$ cat src/rtl/debounce_pkg.sv
// rtl/debounce_pkg.sv - shared state encoding and sizing helper for the button debouncer
package debounce_pkg;

    typedef enum logic [1:0] {
        IDLE_LOW  = 2'd0,
        WAIT_HIGH = 2'd1,
        IDLE_HIGH = 2'd2,
        WAIT_LOW  = 2'd3
    } debounce_state_t;

    // Width needed to hold 0..n-1; never narrower than one bit.
    function automatic int cnt_width(input int n);
        return (n <= 2) ? 1 : $clog2(n);
    endfunction

endpackage

$ cat src/rtl/level_synchronizer.sv
// rtl/level_synchronizer.sv - multi-flop synchroniser for an asynchronous level
module level_synchronizer #(
    parameter int SYNC_STAGES = 2
) (
    input  logic clk,
    input  logic reset,
    input  logic d,
    output logic q
);

    logic [SYNC_STAGES-1:0] chain;

    always_ff @(posedge clk) begin
        if (!reset) begin
            chain <= '0;
        end else begin
            chain <= {chain[SYNC_STAGES-2:0], d};
        end
    end

    assign q = chain[SYNC_STAGES-1];

endmodule

$ cat src/rtl/button_debouncer.sv
// rtl/button_debouncer.sv - synchronise and debounce a bouncing input into a clean level
module button_debouncer
    import debounce_pkg::*;
#(
    parameter int SYNC_STAGES   = 2,
    parameter int STABLE_CYCLES = 1000000,
    parameter int GLITCH_W      = 8
) (
    input  logic                clk,
    input  logic                reset,
    input  logic                raw_in,
    output logic                level,
    output logic                settling,
    output logic [GLITCH_W-1:0] glitch_count
);

    localparam int CW = cnt_width(STABLE_CYCLES);
    localparam logic [CW-1:0] CNT_LAST = CW'(STABLE_CYCLES - 1);
    localparam logic [CW-1:0] CNT_ONE  = CW'(1);

    logic            s;
    debounce_state_t state;
    logic [CW-1:0]   cnt;

    level_synchronizer #(
        .SYNC_STAGES(SYNC_STAGES)
    ) u_sync (
        .clk  (clk),
        .reset(reset),
        .d    (raw_in),
        .q    (s)
    );

    always_ff @(posedge clk) begin
        if (!reset) begin
            state        <= IDLE_LOW;
            cnt          <= '0;
            level        <= 1'b0;
            glitch_count <= '0;
        end else begin
            case (state)
                IDLE_LOW: begin
                    if (s) begin
                        state <= WAIT_HIGH;
                        cnt   <= CNT_ONE;
                    end
                end
                WAIT_HIGH: begin
                    if (!s) begin
                        // A bounce throws away all accumulated credit.
                        state <= IDLE_LOW;
                        cnt   <= '0;
                        if (glitch_count != '1) glitch_count <= glitch_count + GLITCH_W'(1);
                    end else if (cnt == CNT_LAST) begin
                        state <= IDLE_HIGH;
                        cnt   <= '0;
                        level <= 1'b1;
                    end else begin
                        cnt <= cnt + CNT_ONE;
                    end
                end
                IDLE_HIGH: begin
                    if (!s) begin
                        state <= WAIT_LOW;
                        cnt   <= CNT_ONE;
                    end
                end
                WAIT_LOW: begin
                    if (s) begin
                        state <= IDLE_HIGH;
                        cnt   <= '0;
                        if (glitch_count != '1) glitch_count <= glitch_count + GLITCH_W'(1);
                    end else if (cnt == CNT_LAST) begin
                        state <= IDLE_LOW;
                        cnt   <= '0;
                        level <= 1'b0;
                    end else begin
                        cnt <= cnt + CNT_ONE;
                    end
                end
                default: begin
                    state <= IDLE_LOW;
                    cnt   <= '0;
                    level <= 1'b0;
                end
            endcase
        end
    end

    assign settling = (state == WAIT_HIGH) || (state == WAIT_LOW);

endmodule

$ cat config.mk
export PLATFORM = asap7
export DESIGN_NAME = button_debouncer
export DESIGN_NICKNAME = d
export VERILOG_FILES = /design/src/rtl/debounce_pkg.sv /design/src/rtl/level_synchronizer.sv /design/src/rtl/button_debouncer.sv
export SDC_FILE = /design/constraint.sdc
export NUM_CORES = 1
export LEC_CHECK = 0
export ABC_AREA = 1
export BUFFER_PORTS_ARGS = -buffer_cell BUFx4_ASAP7_75t_R
export CAP_MARGIN = 20
export CORE_MARGIN = 3
export CORE_UTILIZATION = 55
export CORNER = TC
export DETAILED_ROUTE_END_ITERATION = 7
export HOLD_SLACK_MARGIN = 8.0
export PLACE_DENSITY = 0.74
export SYNTH_ARGS = -nofsm -noshare
export SYNTH_HDL_FRONTEND = slang
export SYNTH_SLANG_ARGS = --single-unit
$ cat constraint.sdc
# times in ps, capacitances in fF
create_clock -name clk -period 670 [get_ports clk]
set_clock_uncertainty 10 [all_clocks]
set_input_delay 100.5 -clock clk [delete_from_list [all_inputs] [get_ports clk]]
set_output_delay 100.5 -clock clk [all_outputs]
set_load 0.5 [all_outputs]
# Word-level counts from Yosys, hierarchy flattened
# Cells that the tools add are included.
dict set report op_classes {
  reduce_logical 7
  addsub 2
  mux 22
  n_eq_ne 15
}
# cell count
set ops {}
lappend ops {{$mux W20} 5}
lappend ops {{$pmux W20 S4} 1}
lappend ops {{$mux W8} 3}
lappend ops {{$add A20 B1 Y20 const B} 1}
lappend ops {{$eq A20 B20 Y1 const B} 1}
lappend ops {{$pmux W8 S2} 1}
lappend ops {{$mux W2} 6}
lappend ops {{$ne A2 B2 Y1 const B} 5}
lappend ops {{$add A8 B1 Y8 const B} 1}
lappend ops {{$ne A8 B8 Y1 const B} 1}
lappend ops {{$pmux W2 S4} 1}
lappend ops {{$ne A2 B1 Y1 const B} 3}
lappend ops {{$reduce_and A5 Y1} 1}
lappend ops {{$eq A2 B2 Y1 const B} 2}
lappend ops {{$mux W1} 4}
lappend ops {{$reduce_and A4 Y1} 1}
lappend ops {{$ne A3 B2 Y1 const B} 1}
lappend ops {{$ne A3 B3 Y1 const B} 1}
lappend ops {{$reduce_and A3 Y1} 1}
lappend ops {{$eq A2 B1 Y1 const B} 1}
lappend ops {{$logic_not A2 Y1} 1}
lappend ops {{$pmux W1 S2} 1}
lappend ops {{$reduce_and A2 Y1} 1}
lappend ops {{$reduce_bool A2 Y1} 1}
lappend ops {{$logic_or A1 B1 Y1} 1}
dict set report totals {
  reg_bits 33
  input_bits 3
  output_inout_bits 10
  elab_cells 51
}

# Depth between registers and ports, before layout
# Gate-level depths: netlist of run 1.
dict set report logic_depth {
  depth_word 4
  ltp_mapped 9
  ltp_nobuf 8
}

# By module
# A second synthesis of run 1 with hierarchy kept.
dict set report hier_totals {
  cells_unflattened 254
  hier_area_um2 29.962
}
# module instances cells_per_inst area_each_um2 seq_area_each_um2
set by_module_without_submodules {}
lappend by_module_without_submodules {button_debouncer 1 248 28.985 9.040}
lappend by_module_without_submodules {level_synchronizer 1 6 0.977 0.583}

# Worst setup path before layout of run 1
# No wires, ideal clock.
dict set report synth_path {
  path_type {register -> register}
  from {reg cnt[0]}
  to {reg cnt[15]}
  arrival_time_ps 224.7
  stages_incl_launch_ff 8
  path_slack_ps 414.9
  synth_period_minus_slack_ps 255.1
  setup_time_ps 20.4
  n_path_buf 0
  required_ps 639.6
  cell_sequence {DFFHQNx1 > NOR2x2 > NAND2x2 > NOR2x1 > NAND2x1 > OAI21x1 > AO21x2 > NOR2x1}
}
dict set report synth_between {
  elab_chain_len 4
  elab_cells_between_ends 6
  classes_between {add/sub: 1; eq/ne: 1; mux: 4}
}
# item line
set synth_rtl {}
lappend synth_rtl {{from (decl)} button_debouncer.sv:23} ;# logic [CW-1:0] cnt;
lappend synth_rtl {{from (signal assigned)} button_debouncer.sv:59} ;# cnt <= cnt + CNT_ONE;
lappend synth_rtl {{from (signal assigned)} button_debouncer.sv:78} ;# cnt <= cnt + CNT_ONE;
lappend synth_rtl {{$add A20 B1 Y20 / $eq A20 B20 Y1 (equally long branches)} n/a}
lappend synth_rtl {{$mux W20 *} {button_debouncer.sv:54, button_debouncer.sv:73}}
lappend synth_rtl {{$mux W20, on equally long branches} {button_debouncer.sv:69, button_debouncer.sv:49}}
lappend synth_rtl {{$pmux W20 S4 *} button_debouncer.sv:41} ;# case (state)
# Mark *: on every way between the ends. The rest lies on a longest branch, timed or not.
# A chain may end at the register's enable or synchronous reset.

# Worst setup path in the final report of run 1
dict set report layout_path {
  from {reg state[0]}
  to {out settling}
}
dict set report layout_between {
  elab_chain_len 2
  elab_cells_between_ends 3
  classes_between {eq/ne: 2; reduce/logical: 1}
}
# item line
set layout_rtl {}
lappend layout_rtl {{from (decl)} button_debouncer.sv:22} ;# debounce_state_t state;
lappend layout_rtl {{from (signal assigned)} button_debouncer.sv:36} ;# state <= IDLE_LOW;
lappend layout_rtl {{from (signal assigned)} button_debouncer.sv:44} ;# state <= WAIT_HIGH;
lappend layout_rtl {{from (signal assigned)} button_debouncer.sv:51} ;# state <= IDLE_LOW;
lappend layout_rtl {{$eq A2 B1 Y1 / $eq A2 B2 Y1 (equally long branches)} button_debouncer.sv:90} ;# assign settling = (state == WAIT_HIGH) || (state == WAIT_LOW);
lappend layout_rtl {{$logic_or A1 B1 Y1 *} button_debouncer.sv:90}
lappend layout_rtl {{to (decl)} button_debouncer.sv:13} ;# output logic settling,
# Marked as above.

==> results of run 1 <==
[report_power, final]
group	total [mW]	leakage, nW	switching, mW	internal (mW)
clock network	0.0310	0.546	0.0192	0.0118
logic	0.00783	20.3	0.00531	0.00250
registers	0.0594	7.24	0.000811	0.0586
[layout make-up]
type                       count  area (um^2)  share of cell area [%]
clock buffer                   7        0.554                    1.66
sequential                    33         9.62                    28.7
inverter                      45         2.03                    6.05
timing repair buffer          12         1.22                    3.66
multi-input combinational    181         18.5                    55.4
tap                           52         1.52                    4.53
[cells by family (layout without fill, tap and decap cells)]
family                    count (synthesis)  after routing  synth area share, %
buffers and inverters                    51             64                 8.57
DFF                                      33             33                 31.3
AOI/OAI and AO/OA                        58             58                 21.1
xor gates and xnor gates                  5              5                 2.60
and+or+nand+nor                         118            118                 36.5
[critical path: stages (launching register included)]
cell and delay [ps]:
DFFHQNx1 85, INVx2 34, BUFx4 37
[path summary, 6_finish.rpt]
check / startpoint / endpoint / slack [ps]
max: state[0]$_SDFFE_PN0P_ / settling / 352
max reg2reg: cnt[13]$_SDFFE_PN0P_ / cnt[12]$_SDFFE_PN0P_ / 360
min reg2reg: u_sync.chain[0]$_SDFF_PN0_ / u_sync.chain[1]$_SDFF_PN0_ / 40
min: u_sync.chain[0]$_SDFF_PN0_ / u_sync.chain[1]$_SDFF_PN0_ / 40
[state kept, by name, summed over array words and instances (netlist names)]
| signal | cells |
|---|---|
| cnt | 20 |
| glitch_count | 8 |
| level | 1 |
| state | 2 |
| u_sync.chain | 2 |
[metal layers]
| metal | up-vias | wire [um] | track usage (%) |
|---|---|---|---|
| M7 | - | 0 | 0 |
| M6 | 0 | 0 | 0 |
| M5 | 0 | 10 | 0.910 |
| M4 | 16 | 29 | 1.16 |
| M3 | 65 | 250 | 6.94 |
| M2 | 1086 | 232 | 8.28 |
| M1 | 853 | - | - |
[stage by stage]
step	cells	setup WS (ps)	hold WS (ps)	total power [mW]	util [%]
after floorplan	265	415	38.9	0.0687	-
after global placement	323	361	40.2	0.0699	62.9
after detailed placement	323	358	40.5	0.0699	62.9
after CTS	330	350	40.1	0.0986	64.0
after global routing	330	344	43.0	0.101	64.0
final	330	352	40.1	0.0983	64.0
[placed cells by master (no fill, tap or decap), types with 2 or more instances in the layout]
master    instances
AO21x1           12
AO22x1            2
OAI21x1          12
AND2x2            7
OA21x2            5
NOR3x1            2
NAND3x1           7
INVx1            41
OR3x1             4
NOR2x1           43
XOR2x2            4
OA211x2           2
BUFx4            12
BUFx2             6
INVx2             4
AND3x1            5
NAND2x1          45
DFFHQNx1         33
AOI21x1          22
NAND2x2           2
NOR2x2            2
==> flow_summary.ini, run 1 <==
[placement]
dp_hpwl_um = 403
place_congestion = 0.516
numPortBuffers = 12
dpl-instance-area_um2 = 32.9

[hold_path]
hold_path.class = register to register
whs_path_depth = 1

[setup_path]
required_ps = 560
startpoint_type = register
arrival_ps = 207
cp-end-kind = primary output
crit_path_max_fanout = 8
crit_type = register to primary output
rr_worst_depth = 7

[clock_tree]
cts_resized = 0
cts_tree = built
postCtsSetupBuffers = 0
clk_pin_slew_ps = 30
cts_sinks = 33
cts-root-buf = BUFx2
cts_buffers = 5
h-tree-depth = 2
cts_hold_buf = 0
cts_max_path_buffers = 2
clock_latency_ps = 51

[routing]
drt_first_pass_iters = 2
ant_nets = 0
wire_per_inst_um = 1.58
drtIter0Drc = 39
drc_errors = 0
drt-total-wl_um = 523
via_per_inst = 6.12
vias = 2020

[synthesis]
synth_commonest_cells = NAND2x1, NOR2x1, INVx1
seq_area_frac_synth_pct = 31.3
netlist.area_leader.share_pct = 31.3
synth.most_common_cell = NAND2x1
synth_fp_nets = 268
yosys_warnings = 1
ys.flop_type = DFFHQNx1
synthCells = 265
yosys_register_bits = 33
syn_area_per_cell_um2 = 0.116
synthArstFlopShare_pct = 0
synth_top_area_cell = DFFHQNx1
synth.distinct_cells = 27
synth_area_leaders = DFFHQNx1, NAND2x1, NOR2x1
synth_area_um2 = 30.8

[die]
row_count = 26
die_h_um = 13.5
initial_utilization_pct = 58.9
chipWidth_um = 13.5
pin_count = 13
core_area_um2 = 52.3
die_area_um2 = 182

[sta]
rsz0062_at_grt = no
hold_violations = 0
slew_violations = 0
min_period_over_period_pct = 47.4
slew_headroom_pct = 45.3
setup_violations = 0
worst_pin_slew_ps = 175
fin_setup_tns_ps = 0
period_needed_ps = 318
max_freq_ghz = 3.15

[global_routing]
grt.overflow.total = 0
grt_pass1_wl_um = 855
grtUsageTotal_pct = 3.58
grt_pass1_vias = 1850
grt_max_degree = 19

[run_status]
outcome = finished, final reports clean

[power_and_ir_drop]
leakage_nw = 28.1
powerDensity_nw_per_um2 = 2940
ir_drop_v = 0.000673

[run]
max-cap-violations = 0

[finish]
antenna_cells = 0
nets = 281
drive_gt1_share_pct = 16.9
area_growth_pct = 8.71
finalInstanceArea_um2 = 33.5
num-fill-cells = 303
Power figures use the tool's default switching activity.
==> run 2: changes to the inputs <==
PLACE_DENSITY = 0.77   (was 0.74)
clock period = 290 ps   (was 670 ps; I/O delays follow)
==> flow_summary.ini, run 2 (synthesized netlist as in run 1, its figures left out) <==
[run_status]
outcome = finished, final reports clean

[sta]
hold_violations = 0
max_freq_ghz = 3.71
period_needed_ps = 270
slew_headroom_pct = 76.8
slew_violations = 0
worst_pin_slew_ps = 74.1
rsz0062_at_grt = no
min_period_over_period_pct = 92.9
fin_setup_tns_ps = 0
setup_violations = 0

[finish]
stdcell_count = 344
reg.largest.list = cnt: 20 flops, glitch_count: 8 flops
antenna_cells = 0
layout_commonest_cell = NAND2x1
most-common-layout-cells = NAND2x1, NOR2x1, INVx1, DFFHQNx1, AOI21x1
area_growth_pct = 13.4
nets = 294
largest_reg_flops = 20
largest-register = cnt
drive_gt1_share_pct = 20.9

[routing]
drt_first_pass_iters = 2
wire_per_inst_um = 1.53
drc_errors = 0
vias = 2069
drt-total-wl_um = 528
via_per_inst = 6.01
ant_nets = 0
drtIter0Drc = 39

[run]
max-cap-violations = 0

[global_routing]
grt_pass1_vias = 1934
grtUsageTotal_pct = 3.68
use_m4_pct = 1.11
gr-max-usage-layer = M2
grt_pass1_wl_um = 886
grt_max_degree = 15
m2_usage_pct = 8.27
m3_usage_pct = 7.44
grt.overflow.total = 0

[die]
pin_count = 13
chipWidth_um = 13.5
die_area_um2 = 182
core_area_um2 = 52.3
initial_utilization_pct = 58.9
row_count = 26
die_h_um = 13.5

[hold_path]
hold_path.class = primary input to register

[setup_path]
crit_type = register to register
cp-end-kind = register
crit_buf_inv = 0
path_common_cell = NOR2x1
arrival_ps = 298
path_cells = NOR2x2 > NAND2x2 > NOR2x1 > NAND2x1 > OAI21x1 > AO21x2 > NOR2x1
slowest_delay_ps = 75
crit_path_max_fanout = 6
startpoint_type = register
slowest_stage = DFFHQNx1
required_ps = 318
path_delay_family = simple AND/OR/NAND/NOR gates

[clock_tree]
cts_sinks = 33
h-tree-depth = 2
cts-root-buf = BUFx2
postCtsSetupBuffers = 0
cts_tree = built
clock_latency_ps = 51
cts_max_path_buffers = 2
cts_buffers = 5
clk_pin_slew_ps = 30

[power_and_ir_drop]
ir_drop_v = 0.00231
power_mw = 0.248
leakage_nw = 30.8
powerDensity_nw_per_um2 = 7110

[placement]
numPortBuffers = 12
dp_hpwl_um = 421
place_congestion = 0.528
dp.cells = 335
==> run 2: cell types whose count changed in the layout (fill, tap and decap cells not counted), sizes merged <==
cell  delta
BUF     +14
==> run 2: final timing paths <==
kind / from / to / slack, ps / depth (start not counted)
hold / removal: reset / glitch_count[3]$_SDFFE_PN0P_ / 20 / 3
setup reg to reg: cnt[0]$_SDFFE_PN0P_ / cnt[7]$_SDFFE_PN0P_ / 20 / 7
setup / recovery: cnt[0]$_SDFFE_PN0P_ / cnt[7]$_SDFFE_PN0P_ / 20 / 7
hold reg to reg: u_sync.chain[0]$_SDFF_PN0_ / u_sync.chain[1]$_SDFF_PN0_ / 39 / 1
==> run 2: worst min-delay path, cell delays in order <==
cell and delay (ps):
BUFx4 33, OAI21x1 11, NOR2x1 9
==> run 2: what timing repair did <==
item,in CTS,in global routing
resized for setup,0,0
hold buffers,1,0
hold endpoints to repair,1,0
==> run 2: area by class of cell <==
type                            count  area, um^2
Sequential cell                    33        9.62
Inverter                           45        2.03
Timing Repair Buffer               25        2.41
Fill cell                         322        17.4
Multi-Input combinational cell    181        18.5
Tap cell                           52        1.52
Clock buffer                        8       0.802
==> run 2: metrics by stage <==
step	instance area [um^2]	hold slack (ps)	setup WS (ps)	util, %
after floorplan	30.8	38.9	34.9	-
after global placement	34.0	39.1	24.5	65.1
after detailed placement	34.0	39.9	21.8	65.1
after CTS	34.9	17.9	20.1	66.7
after global routing	34.9	17.5	11.1	66.7
final	34.9	19.8	20.5	66.7
==> run 2: per-layer routing <==
| metal | vias up | wire length, um |
|---|---|---|
| M1 | 880 | - |
| M5 | 2 | 15 |
| M6 | 0 | 0 |
| M7 | - | 0 |
| M3 | 48 | 259 |
| M2 | 1119 | 228 |
| M4 | 20 | 25 |
==> run 2: power breakdown <==
| part | leakage (nW) | switching [mW] | internal (mW) | total [mW] |
|---|---|---|---|---|
| logic | 22.7 | 0.0129 | 0.00787 | 0.0208 |
| registers | 7.24 | 0.00193 | 0.135 | 0.137 |
| clock network | 0.921 | 0.0455 | 0.0444 | 0.0899 |
==> run 3: changes to the inputs <==
PLACE_DENSITY = 0.74   (was 0.77)
clock period = 272 ps   (was 290 ps; I/O delays follow)
==> flow_summary.ini, run 3 (synthesized netlist as in run 1, its figures left out) <==
[run_status]
outcome = finished, final reports clean

[global_routing]
m3_usage_pct = 7.71
use_m4_pct = 1.22
gr-max-usage-layer = M2
grt_pass1_vias = 2020
grt.overflow.total = 0
grtUsageTotal_pct = 3.85
grt_pass1_wl_um = 912
m2_usage_pct = 8.59
grt_max_degree = 15

[placement]
place_congestion = 0.562
numPortBuffers = 12
dp_hpwl_um = 435

[finish]
area_growth_pct = 15.3
most-common-layout-cells = NAND2x1, NOR2x1, INVx1, DFFHQNx1, AOI21x1
largest-register = cnt
drive_gt1_share_pct = 23.0
layout_commonest_cell = NAND2x1
largest_reg_flops = 20
antenna_cells = 0
reg.largest.list = cnt: 20 flops, glitch_count: 8 flops
final_util_pct = 67.9
nets = 303
num-fill-cells = 294

[routing]
drc_errors = 0
drtIter0Drc = 45
ant_nets = 0
drt_first_pass_iters = 3
wl_m2_um = 232
via_per_inst = 5.91
wl_m4_um = 35
drt-total-wl_um = 549
wire_per_inst_um = 1.56
route.m3.wl_um = 267
vias = 2079

[setup_path]
required_ps = 221
crit_type = register to primary output
crit_path_max_fanout = 7
arrival_ps = 209
cp-end-kind = primary output
startpoint_type = register

[die]
die_h_um = 13.5
die_area_um2 = 182
core_area_um2 = 52.3
initial_utilization_pct = 58.9
row_count = 26
chipWidth_um = 13.5
pin_count = 13

[power_and_ir_drop]
leakage_nw = 32.5
power_mw = 0.246
powerDensity_nw_per_um2 = 6930
ir_drop_v = 0.00153

[sta]
hold_violations = 0
rsz0062_at_grt = no
min_period_over_period_pct = 95.7
period_needed_ps = 260
setup_violations = 0
slew_headroom_pct = 77.7
fin_setup_tns_ps = 0
worst_pin_slew_ps = 71.5
slew_violations = 0
max_freq_ghz = 3.84

[hold_path]
hold_path.class = primary input to register

[clock_tree]
cts_sinks = 33
h-tree-depth = 2
postCtsSetupBuffers = 0
cts-root-buf = BUFx2
cts_tree = built
cts_buffers = 5
clock_latency_ps = 52
clk_pin_slew_ps = 30
cts_max_path_buffers = 2

[run]
max-cap-violations = 0
[run 3: cell types whose count changed in the layout (fill, tap and decap cells not counted)]
cell    change
BUFx2       +1
BUFx6f      +1
BUFx3       +8
BUFx4f      -1
BUFx10      -1
[run 3: cell type report]
class / count / area [um^2] / area share [%]
Multi-Input combinational cell: 181 / 18.5 / 52.2
Sequential cell: 33 / 9.62 / 27.1
Timing Repair Buffer: 34 / 3.25 / 9.16
Inverter: 45 / 2.03 / 5.71
Tap cell: 52 / 1.52 / 4.27
Clock buffer: 7 / 0.554 / 1.56
[run 3: critical path, stage by stage, from the launching register on]
cell      delay, ps
DFFHQNx1         84
INVx2            17
BUFx3            28
BUFx4            29
[run 3: layer usage]
| layer | up-vias | part of all wire, % |
|---|---|---|
| M7 | - | 0 |
| M5 | 0 | 2.4 |
| M6 | 0 | 0 |
| M2 | 1097 | 42 |
| M1 | 897 | - |
| M4 | 16 | 6.4 |
| M3 | 69 | 49 |
[run 3: power by group]
group | switching [mW] | total (mW) | internal, mW
logic | 0.0143 | 0.0231 | 0.00883
clock network | 0.0477 | 0.0768 | 0.0290
registers | 0.00179 | 0.146 | 0.144
total | 0.0638 | 0.246 | 0.182
[run 3: path summary, 6_finish.rpt]
check	to	slack [ps]	startpoint	depth (start not counted)
worst min register to register	u_sync.chain[1]$_SDFF_PN0_	40	u_sync.chain[0]$_SDFF_PN0_	1
worst max register to register	cnt[12]$_SDFFE_PN0P_	15	cnt[3]$_SDFFE_PN0P_	7
worst min-delay path	glitch_count[3]$_SDFFE_PN0P_	17	reset	3
worst max-delay path	settling	12	state[0]$_SDFFE_PN0P_	3
[run 3: timing repair]
item	4_1_cts	5_1_grt
endpoints found under the hold margin	1	0
endpoints found under the setup margin	0	0
hold buffers	1	0
resized for setup	0	0
[run 3: per-stage QoR]
stage	area, um^2	worst slack (ps)	std cells	hold slack, ps
3_5_place_dp	34.9	16.3	344	40.8
2_1_floorplan	30.8	16.9	265	36.8
5_1_grt	35.5	1.66	352	14.4
3_3_place_gp	34.9	18.0	344	40.4
6_report	35.5	11.7	352	17.4
4_1_cts	35.5	9.37	352	15.2
